[config.mk]
export PLATFORM = ihp-sg13g2
export DESIGN_NAME = ps2_kbd_rx
export DESIGN_NICKNAME = d
export VERILOG_FILES = /design/src/rtl/ps2_pkg.sv /design/src/rtl/ps2_event_fifo.sv /design/src/rtl/ps2_kbd_rx.sv
export SDC_FILE = /design/constraint.sdc
export NUM_CORES = 1
export LEC_CHECK = 0
export ABC_AREA = 1
export ABC_CLOCK_PERIOD_IN_PS = 2500
export BUFFER_PORTS_ARGS = -buffer_cell sg13g2_buf_2
export CAP_MARGIN = 25
export CELL_PAD_IN_SITES_DETAIL_PLACEMENT = 1
export CELL_PAD_IN_SITES_GLOBAL_PLACEMENT = 2
export CORE_MARGIN = 25
export CORE_UTILIZATION = 40
export CTS_CLUSTER_SIZE = 8
export DETAILED_ROUTE_END_ITERATION = 12
export GPL_ROUTABILITY_DRIVEN = 0
export GPL_TIMING_DRIVEN = 0
export PLACE_DENSITY = 0.84
export SLEW_MARGIN = 10
export SYNTH_ARGS = -nofsm -noshare
export SYNTH_HDL_FRONTEND = slang
export SYNTH_SLANG_ARGS = --single-unit
[constraint.sdc]
create_clock -name clk -period 2.5 [get_ports clk]
set_input_delay 0.125 -clock clk [delete_from_list [all_inputs] [get_ports clk]]
set_output_delay 0.125 -clock clk [all_outputs]
set_load 0.01 [all_outputs]
[src/rtl/ps2_pkg.sv]
// Shared constants and types for the PS/2 keyboard receiver.
package ps2_pkg;

    localparam int         PS2_DATA_BITS = 8;
    localparam logic [7:0] PS2_EXT       = 8'hE0;
    localparam logic [7:0] PS2_BRK       = 8'hF0;

    typedef enum logic [1:0] {
        ST_IDLE,
        ST_DATA,
        ST_PARITY,
        ST_STOP
    } ps2_state_t;

    // One decoded key event; "rel" marks a key break (F0 prefix).
    typedef struct packed {
        logic       ext;
        logic       rel;
        logic [7:0] code;
    } ps2_event_t;

endpackage

[src/rtl/ps2_event_fifo.sv]
// Show-ahead event FIFO. Head is always the oldest entry; storage clears on reset
// so the head reads zero while empty after reset.
module ps2_event_fifo
    import ps2_pkg::*;
#(
    parameter int FIFO_BITS = 2
) (
    input  logic       clk,
    input  logic       reset,
    input  logic       push,
    input  ps2_event_t push_data,
    input  logic       pop,
    output ps2_event_t head,
    output logic       full,
    output logic       empty
);

    localparam int DEPTH = 2 ** FIFO_BITS;

    ps2_event_t           mem [DEPTH];
    logic [FIFO_BITS:0]   wr_ptr;
    logic [FIFO_BITS:0]   rd_ptr;
    logic                 do_push;
    logic                 do_pop;

    assign empty   = (wr_ptr == rd_ptr);
    assign full    = ((wr_ptr ^ rd_ptr) == {1'b1, {FIFO_BITS{1'b0}}});
    assign do_pop  = pop && !empty;
    // A pop in the same cycle frees the slot, so a push into a full FIFO still lands.
    assign do_push = push && (!full || do_pop);
    assign head    = mem[rd_ptr[FIFO_BITS-1:0]];

    // Storage and pointer update.
    always_ff @(posedge clk or posedge reset) begin
        if (reset) begin
            wr_ptr <= '0;
            rd_ptr <= '0;
            for (int i = 0; i < DEPTH; i++) mem[i] <= '0;
        end else begin
            if (do_push) begin
                mem[wr_ptr[FIFO_BITS-1:0]] <= push_data;
                wr_ptr                     <= wr_ptr + 1'b1;
            end
            if (do_pop) rd_ptr <= rd_ptr + 1'b1;
        end
    end

endmodule

[src/rtl/ps2_kbd_rx.sv]
// PS/2 keyboard receiver: input conditioning, frame FSM, E0/F0 pre-decoder and
// event FIFO feeding the keyboard matrix logic.
//
// state     | meaning
// ----------+-----------------------------------------------
// ST_IDLE   | waiting for start bit (strobe with data=0)
// ST_DATA   | shifting in 8 data bits, LSB first
// ST_PARITY | capturing the odd parity bit
// ST_STOP   | checking stop bit, classifying the byte
module ps2_kbd_rx
    import ps2_pkg::*;
#(
    parameter int FILTER_LEN = 4,
    parameter int TIMEOUT    = 2048,
    parameter int FIFO_BITS  = 2
) (
    input  logic       clk,
    input  logic       reset,
    input  logic       ps2_clk_in,
    input  logic       ps2_data_in,
    output logic       ev_valid,
    output logic [7:0] ev_code,
    output logic       ev_ext,
    output logic       ev_release,
    input  logic       ev_ready,
    output logic       err_parity,
    output logic       err_frame,
    output logic       overflow
);

    localparam int FW = $clog2(FILTER_LEN + 1);
    localparam int TW = $clog2(TIMEOUT + 1);

    logic                     clk_s1, clk_s2, data_s1, data_s2;
    logic                     clk_filt, clk_filt_q, strobe;
    logic [FW-1:0]            filt_cnt;
    logic [TW-1:0]            to_cnt;
    logic                     timeout;
    ps2_state_t               state;
    logic [2:0]               bit_cnt;
    logic [PS2_DATA_BITS-1:0] shreg;
    logic                     par_bit;
    logic                     ext_f, rel_f;
    logic                     stop_strobe, parity_ok, byte_good, is_prefix;
    logic                     push, pop, fifo_full, fifo_empty;
    ps2_event_t               push_ev, head;

    // Two-flop synchronizers; lines idle high so reset them high to avoid a false edge.
    always_ff @(posedge clk or posedge reset) begin
        if (reset) begin
            clk_s1  <= 1'b1;
            clk_s2  <= 1'b1;
            data_s1 <= 1'b1;
            data_s2 <= 1'b1;
        end else begin
            clk_s1  <= ps2_clk_in;
            clk_s2  <= clk_s1;
            data_s1 <= ps2_data_in;
            data_s2 <= data_s1;
        end
    end

    // Run-length glitch filter on the clock, then a registered falling-edge detect.
    always_ff @(posedge clk or posedge reset) begin
        if (reset) begin
            filt_cnt   <= '0;
            clk_filt   <= 1'b1;
            clk_filt_q <= 1'b1;
            strobe     <= 1'b0;
        end else begin
            if (clk_s2 == clk_filt) begin
                filt_cnt <= '0;
            end else if (filt_cnt == FW'(FILTER_LEN - 1)) begin
                filt_cnt <= '0;
                clk_filt <= clk_s2;
            end else begin
                filt_cnt <= filt_cnt + 1'b1;
            end
            clk_filt_q <= clk_filt;
            strobe     <= clk_filt_q & ~clk_filt;
        end
    end

    // Inactivity counter, cleared by every strobe and saturating at TIMEOUT.
    always_ff @(posedge clk or posedge reset) begin
        if (reset)                      to_cnt <= '0;
        else if (strobe)                to_cnt <= '0;
        else if (to_cnt != TW'(TIMEOUT)) to_cnt <= to_cnt + 1'b1;
    end

    assign timeout = (to_cnt == TW'(TIMEOUT));

    // Stop-bit classification; push is combinational so the FIFO writes on the stop strobe.
    always_comb begin
        stop_strobe = strobe && (state == ST_STOP);
        parity_ok   = ^{shreg, par_bit};
        byte_good   = stop_strobe && data_s2 && parity_ok;
        is_prefix   = (shreg == PS2_EXT) || (shreg == PS2_BRK);
        push        = byte_good && !is_prefix;
        push_ev     = '{ext: ext_f, rel: rel_f, code: shreg};
    end

    assign pop = ev_valid && ev_ready;

    // Frame FSM, prefix flags and registered error/overflow pulses.
    always_ff @(posedge clk or posedge reset) begin
        if (reset) begin
            state      <= ST_IDLE;
            bit_cnt    <= '0;
            shreg      <= '0;
            par_bit    <= 1'b0;
            ext_f      <= 1'b0;
            rel_f      <= 1'b0;
            err_parity <= 1'b0;
            err_frame  <= 1'b0;
            overflow   <= 1'b0;
        end else begin
            err_parity <= 1'b0;
            err_frame  <= 1'b0;
            overflow   <= 1'b0;
            if (!strobe && timeout && state != ST_IDLE) begin
                state     <= ST_IDLE;
                err_frame <= 1'b1;
                ext_f     <= 1'b0;
                rel_f     <= 1'b0;
            end else if (strobe) begin
                case (state)
                    ST_IDLE: begin
                        if (!data_s2) begin
                            state   <= ST_DATA;
                            bit_cnt <= '0;
                        end else begin
                            err_frame <= 1'b1;
                        end
                    end
                    ST_DATA: begin
                        shreg   <= {data_s2, shreg[PS2_DATA_BITS-1:1]};
                        bit_cnt <= bit_cnt + 3'd1;
                        if (bit_cnt == 3'd7) state <= ST_PARITY;
                    end
                    ST_PARITY: begin
                        par_bit <= data_s2;
                        state   <= ST_STOP;
                    end
                    ST_STOP: begin
                        state <= ST_IDLE;
                        if (!data_s2 || !parity_ok) begin
                            err_frame  <= !data_s2;
                            err_parity <= data_s2;
                            ext_f      <= 1'b0;
                            rel_f      <= 1'b0;
                        end else if (shreg == PS2_EXT) begin
                            ext_f <= 1'b1;
                        end else if (shreg == PS2_BRK) begin
                            rel_f <= 1'b1;
                        end else begin
                            ext_f    <= 1'b0;
                            rel_f    <= 1'b0;
                            overflow <= fifo_full && !pop;
                        end
                    end
                    default: state <= ST_IDLE;
                endcase
            end
        end
    end

    ps2_event_fifo #(.FIFO_BITS(FIFO_BITS)) u_fifo (
        .clk       (clk),
        .reset     (reset),
        .push      (push),
        .push_data (push_ev),
        .pop       (pop),
        .head      (head),
        .full      (fifo_full),
        .empty     (fifo_empty)
    );

    assign ev_valid   = !fifo_empty;
    assign ev_code    = head.code;
    assign ev_ext     = head.ext;
    assign ev_release = head.rel;

endmodule

==> impl_metrics.csv, run 1 <==
group,metric,value,unit
power_and_ir_drop,vdd_drop_max,9.00,mV
cells_and_area,final_nets,553,
timing,grt_setup_unrepaired,"false",
power_and_ir_drop,p_leak,629,nW
floorplan,tap_cells,0,
global_routing,track_usage,5.91,%
cells_and_area,areaGrowthSynthToFinish,15.9,%
timing,holdWs,0.0367,ns
yosys,synth_seq_area_share,54.3,%
global_routing,antenna_found_initial,0,
floorplan,ioPinCount,19,
yosys,ys_types,30,
floorplan,dieArea,36200,µm²
power_and_ir_drop,power.density,549,nW/µm²
routing,drc,0,
floorplan,rows,36,
floorplan,core-area,19000,µm²
global_routing,grt_use_metal2,15.4,%
clocking,ctsHtreeMaxLevel,4,
timing,tightestPinTransition,0.336,ns
timing,slew_headroom,86.6,%
yosys,syn_area_per_cell,16.6,µm²
yosys,syn-cell-area,7860,µm²
routing,viasPerCell,6.00,
cells_and_area,diodes,0,
floorplan,initial_core_util,41.3,%
global_routing,grt_first_pass_wirelength,24300,µm
clocking,clockBufferDepth,2,
floorplan,die_height,190,µm
routing,dr.pass1.iters,4,
yosys,ys_seq_elements,87,
floorplan,die_w,190,µm
clocking,numCtsBuffers,17,
routing,antenna_left,0,
placement,io_buffers,18,
timing,fmax,0.565,GHz
global_routing,use_metal4,0,%
cells_and_area,fillers,1280,
cells_and_area,multi_input_area,2900,µm²
clocking,clk_latency,0.30,ns
timing,final-max-slew-violation-count,0,
timing,drv_fanout,1,
clocking,clock_sinks,87,
flow_run,maxCapViolations,0,
routing,drt_iter0_markers,137,
run_status,failed_checks,"fanout limit",
timing,period_share,70.8,%
worst_hold_path,hold_path.class,"in2reg",
clocking,root_buffer,"buf_8",
global_routing,grt_use_metal3,8.97,%
run_status,status,"complete, but fails checks",
cells_and_area,final_common_cell,"nand2_1",
cells_and_area,register_area,4260,µm²
placement,dp_hpwl,11400,µm
cells_and_area,final_cell_mix,"nand2_1, dfrbpq_1, nand3_1, nor2_1, inv_1",
yosys,yosysWarnings,1,
yosys,synthCells,474,
clocking,cts_tree,"done",
worst_setup_path,end_kind,"register",
clocking,clk_pin_slew,0.03,ns
timing,tns,0,ns
worst_setup_path,critPathRequiredTime,2.68,ns
routing,wl_per_cell,26.7,µm
global_routing,grt_max_degree,17,
global_routing,grt_pass1_vias,3706,
clocking,postCtsResizedCells,0,
timing,setup_viol_count_final,0,
worst_setup_path,cp-start-kind,"register",
routing,vias,3332,
timing,clock_skew,0.00546,ns
global_routing,grt_overflow,0,
worst_setup_path,worstSetupPathType,"reg2reg",
worst_setup_path,path_max_fanout,8,
timing,final.min_clock_period,1.77,ns
yosys,synth_flop_cell,"dfrbpq_1",
global_routing,busiest_layer,"Metal2",
cells_and_area,fin_util,47.9,%
routing,wl,14800,µm
yosys,syn_nets,479,
clocking,cts_setup_buffers,0,
cells_and_area,layout-drive-gt1-share,12.3,%
worst_setup_path,critPathArrivalTime,1.95,ns
timing,finalHoldViolCount,0,
==> cells by family after synthesis <==
group | Yosys count | synth area share, %
buffers and inverters | 58 | 8.85
AO/OA/AOI/OAI | 49 | 5.88
XOR/XNOR | 14 | 2.59
flip-flops | 87 | 54.3
AND/OR/NAND/NOR | 261 | 27.2
multiplexers | 5 | 1.20
==> what timing repair did <==
action | 4_1_cts | 5_1_grt
hold buffers | 2 | 0
setup endpoints to repair | 0 | 0
hold endpoints to repair | 2 | 0
==> flip-flops by register name (all words and copies together) (netlist names) <==
| register | cells |
|---|---|
| bit_cnt | 3 |
| clk_filt | 1 |
| clk_filt_q | 1 |
| clk_s1 | 1 |
| clk_s2 | 1 |
| data_s1 | 1 |
| data_s2 | 1 |
| err_frame | 1 |
| err_parity | 1 |
| ext_f | 1 |
| filt_cnt | 3 |
| overflow | 1 |
| par_bit | 1 |
| rel_f | 1 |
| shreg | 8 |
| state | 2 |
| strobe | 1 |
| to_cnt | 12 |
| u_fifo.mem | 40 |
| u_fifo.rd_ptr | 3 |
| u_fifo.wr_ptr | 3 |
==> Yosys cell counts, types with 3 or more instances <==
library cell / instances / area, µm²
mux2_1: 3 / 54.4
xnor2_1: 7 / 102
xor2_1: 7 / 102
buf_16: 4 / 181
nand3_1: 58 / 526
nand2b_1: 7 / 63.5
inv_1: 34 / 185
nand2_2: 3 / 32.7
a21oi_1: 7 / 63.5
nand4_1: 4 / 43.5
nor2b_1: 3 / 27.2
nand2_1: 114 / 827
buf_8: 9 / 212
nor2_2: 3 / 32.7
dfrbpq_1: 87 / 4260
a22oi_1: 10 / 108
o21ai_1: 32 / 290
nor2_1: 48 / 348
nor3_1: 13 / 118
buf_4: 4 / 58.1
buf_1: 4 / 29.0
==> layout make-up <==
cell class / instances / share of cell area [%]
Buffer: 23 / 5.48
Sequential cell: 87 / 46.8
Clock inverter: 9 / 0.538
Timing Repair Buffer: 55 / 4.94
Multi-Input combinational cell: 329 / 31.8
Inverter: 35 / 2.15
Clock buffer: 17 / 8.23
==> critical path, cell delays in order, from the launching register on <==
cell	delay, ns
dfrbpq_1	0.19
buf_8	0.08
buf_1	0.18
xor2_1	0.16
nand2_1	0.08
nand3_1	0.12
nand3_1	0.06
nand3_1	0.14
nor2b_2	0.09
buf_8	0.12
buf_16	0.08
buf_1	0.19
nand3_1	0.12
nand2_1	0.05
==> stage by stage <==
step | area (µm²) | setup WS (ns) | power [mW] | cells
detailed placement | 8270 | 0.703 | 3.59 | 527
global route | 9100 | 0.553 | 5.24 | 555
floorplan | 7860 | 0.662 | 3.20 | 474
finish | 9100 | 0.730 | 5.00 | 555
global placement | 8020 | -0.00558 | 3.49 | 492
CTS | 9100 | 0.693 | 5.03 | 555
==> layer usage <==
layer / share of wire [%] / wire, µm
Metal2: 57 / 8470
Metal3: 41 / 6140
Metal4: 1.2 / 181
Metal5: 0.16 / 23
==> worst paths after layout <==
path	start	to	slack (ns)	cells past startpoint
hold reg to reg	data_s1	data_s2	0.19	0
min in group asynchronous	reset	u_fifo.wr_ptr[1]	0.36	4
max in group asynchronous	reset	shreg[6]	1.52	6
setup reg to reg	shreg[2]	u_fifo.mem[21]	0.73	13
hold / removal	ev_ready	u_fifo.rd_ptr[1]	0.04	3
setup / recovery	shreg[2]	u_fifo.mem[21]	0.73	13
==> where the power goes <==
| group | internal, mW | switching, mW |
|---|---|---|
| logic | 0.486 | 0.727 |
| clock network | 0.968 | 0.459 |
| registers | 2.23 | 0.130 |
| total | 3.68 | 1.31 |
Note: power is estimated with default switching activity, not from simulation.
==> inputs of run 2 (changes only) <==
- ABC_AREA: 1 -> 0
- ABC_CLOCK_PERIOD_IN_PS: 2500 -> 1600
- PLACE_DENSITY: 0.84 -> 0.82
- clock period: 2.5 -> 1.6 ns (I/O delays scaled with it)
==> impl_metrics.csv, run 2 <==
group,metric,value,unit
clocking,root_buffer,"buf_4",
yosys,synth_compound_area_share,3.40,%
clocking,ctsHtreeMaxLevel,4,
timing,final.min_clock_period,1.65,ns
cells_and_area,final_cell_mix,"dfrbpq_1, mux2_1, buf_1, buf_2, inv_1",
worst_setup_path,slowest_delay,0.20,ns
yosys,synth_comb_area_leader,"multiplexers",
routing,wl,12400,µm
clocking,clk_latency,0.34,ns
timing,tightestPinTransition,0.599,ns
worst_setup_path,critical_path.cell_chain,"xor2_1 > xnor2_1 > xnor2_1 > buf_2 > mux2_1 > mux2_1 > nor3_2 > buf_8 > buf_16 > mux2_1",
yosys,synthSimpleGateAreaFrac,10.8,%
yosys,synthXorXnorAreaFrac,5.91,%
floorplan,dieArea,34500,µm²
clocking,clock_sinks,87,
worst_hold_path,hold_path.class,"reg2reg",
yosys,synth_top_area_share,57.8,%
timing,final-max-slew-violation-count,0,
timing,slew_headroom,76.1,%
run_status,failed_checks,"fanout limit, setup timing",
worst_setup_path,path_common_cell,"mux2_1",
cells_and_area,fillers,1123,
worst_setup_path,critPathArrivalTime,1.88,ns
floorplan,initial_core_util,41.3,%
timing,layout_setup_ws,-0.0532,ns
yosys,yosysWarnings,1,
timing,grt_setup_unrepaired,"true",
worst_setup_path,critPathRequiredTime,1.82,ns
worst_setup_path,worstSetupPathType,"reg2reg",
routing,vias,2646,
yosys,synthMuxAreaShare,17.8,%
global_routing,grt_pass1_vias,2888,
yosys,netlist_top_cells_count,"dfrbpq_1, mux2_1, nor2_1",
timing,finalHoldViolCount,0,
routing,wl_metal2,7230,µm
worst_setup_path,end_kind,"register",
power_and_ir_drop,power.density,867,nW/µm²
global_routing,grt_first_pass_wirelength,19700,µm
routing,drt_iter0_markers,97,
placement,dp_hpwl,8550,µm
floorplan,die_w,186,µm
cells_and_area,final_common_cell,"dfrbpq_1",
power_and_ir_drop,vdd_drop_max,5.03,mV
floorplan,die_height,186,µm
run_status,status,"complete, but fails checks",
global_routing,antenna_found_initial,0,
global_routing,grt_overflow,0,
yosys,syn_nets,333,
cells_and_area,areaGrowthSynthToFinish,16.1,%
global_routing,track_usage,5.13,%
flow_run,maxCapViolations,0,
cells_and_area,largest_reg_flops,40,
power_and_ir_drop,p_leak,599,nW
cells_and_area,diodes,0,
yosys,synth.area.top_cells,"dfrbpq_1, mux2_1, mux4_1, xnor2_1, nor2_1",
worst_setup_path,cp-start-kind,"register",
yosys,synth_flop_cell,"dfrbpq_1",
power_and_ir_drop,power,7.42,mW
cells_and_area,final_nets,422,
yosys,ys_types,30,
routing,antenna_left,0,
global_routing,grt_max_degree,17,
timing,holdWs,0.194,ns
routing,viasPerCell,6.24,
yosys,syn-cell-area,7370,µm²
routing,drc,0,
routing,dr.pass1.iters,4,
placement,post-place-ws,-0.682,ns
clocking,clockBufferDepth,2,
placement,io_buffers,18,
routing,wl_per_cell,29.3,µm
yosys,syn_area_per_cell,22.5,µm²
yosys,synth_most_common_cell,"dfrbpq_1",
floorplan,ioPinCount,19,
timing,setup_viol_count_final,10,
cells_and_area,largest-register,"u_fifo.mem",
yosys,synth_seq_area_share,57.8,%
yosys,ys_seq_elements,87,
timing,clock_skew,0.00750,ns
yosys,synthCells,328,
cells_and_area,layout-drive-gt1-share,16.5,%
floorplan,core-area,17800,µm²
timing,drv_fanout,1,
worst_setup_path,path_max_fanout,8,
clocking,clk_pin_slew,0.04,ns
routing,wl_metal4,50,µm
yosys,synth_area_leader_cell,"dfrbpq_1",
worst_setup_path,crit_path_top_delay_cell,"dfrbpq_2",
clocking,numCtsBuffers,17,
floorplan,rows,35,
floorplan,tap_cells,0,
timing,fmax,0.605,GHz
routing,dr_wl_metal3,5140,µm
cells_and_area,top_regs,"u_fifo.mem x40, to_cnt x12, shreg x8",
timing,period_share,103,%
clocking,cts_tree,"done",
==> run 2: cell types whose count changed in the layout (fill, tap and decap cells not counted), moves of 7 or more <==
| cell | before | now |
|---|---|---|
| and2_1 | 1 | 8 |
| buf_16 | 20 | 4 |
| nor2_1 | 48 | 24 |
| nand2_1 | 114 | 19 |
| o21ai_1 | 32 | 13 |
| nand3_1 | 58 | 11 |
| mux4_1 | 0 | 10 |
| xnor2_1 | 7 | 18 |
| mux2_1 | 3 | 47 |
| inv_1 | 43 | 25 |
| buf_8 | 10 | 19 |
| nor3_1 | 13 | 4 |
==> run 2: report_power, final <==
| part | total [mW] | internal, mW | switching (mW) |
|---|---|---|---|
| clock | 1.34 | 0.772 | 0.569 |
| sequential | 3.72 | 3.48 | 0.241 |
| combinational | 2.36 | 1.32 | 1.04 |
| total | 7.42 | 5.57 | 1.85 |
==> run 2: logic make-up (layout without fill, tap and decap cells) <==
family | after synthesis | after routing
AO/OA/AOI/OAI | 26 | 26
multiplexers | 61 | 61
XOR/XNOR | 30 | 30
buffers and inverters | 33 | 129
flip-flops | 87 | 87
AND/OR/NAND/NOR | 91 | 91
==> run 2: metrics by stage <==
| stage | setup TNS, ns | instances | util [%] | area, µm² |
|---|---|---|---|---|
| 6_report | -0.354 | 424 | 48.0 | 8560 |
| 5_1_grt | -2.18 | 424 | 48.0 | 8560 |
| 4_1_cts | -1.14 | 413 | 47.4 | 8470 |
| 3_5_place_dp | -20.13 | 374 | 43.4 | 7740 |
| 3_3_place_gp | -3.40 | 346 | 42.2 | 7530 |
| 2_1_floorplan | 0 | 328 | - | 7370 |
==> run 2: critical path: cells and delay by family, from the launching register on <==
| kind | cells | cell delay [ns] |
|---|---|---|
| AND/OR/NAND/NOR | 1 | 0.14 |
| multiplexers | 3 | 0.48 |
| buffers and inverters | 3 | 0.32 |
| XOR/XNOR | 3 | 0.40 |
| flip-flops | 1 | 0.20 |
==> run 2: repair_timing <==
item                                    CTS  global route
hold endpoints to repair                  3             0
hold buffers                              3             0
pin swaps                                 4             5
endpoints found under the setup margin   54            44
setup buffers                            14            14
gates resized for setup                  31             4
==> run 2: worst paths after layout <==
path,start,slack (ns),cells past startpoint,to
min reg2reg,data_s1,0.19,0,data_s2
min,data_s1,0.19,0,data_s2
max in group asynchronous,reset,0.80,6,u_fifo.mem[14]
max reg2reg,shreg[5],-0.05,10,u_fifo.mem[5]
max,shreg[5],-0.05,10,u_fifo.mem[5]
min in group asynchronous,reset,0.22,4,u_fifo.mem[20]
==> run 2: final cells by class <==
| class | count | area, µm² | share of cell area [%] |
|---|---|---|---|
| buffer | 11 | 118 | 1.38 |
| clock buffer | 17 | 392 | 4.58 |
| clock inverter | 9 | 49.0 | 0.573 |
| inverter | 17 | 94.3 | 1.10 |
| multi-input combinational | 208 | 2820 | 32.9 |
| sequential | 87 | 4270 | 49.9 |
| timing repair buffer | 75 | 818 | 9.56 |
==> run 2: metal layers <==
metal / vias up / share of wire, % / track usage (%)
Metal1: 1394 / - / -
Metal2: 1237 / 58 / 13.5
Metal3: 15 / 41 / 7.68
Metal4: 0 / 0.40 / 0
Metal5: - / 0 / 0
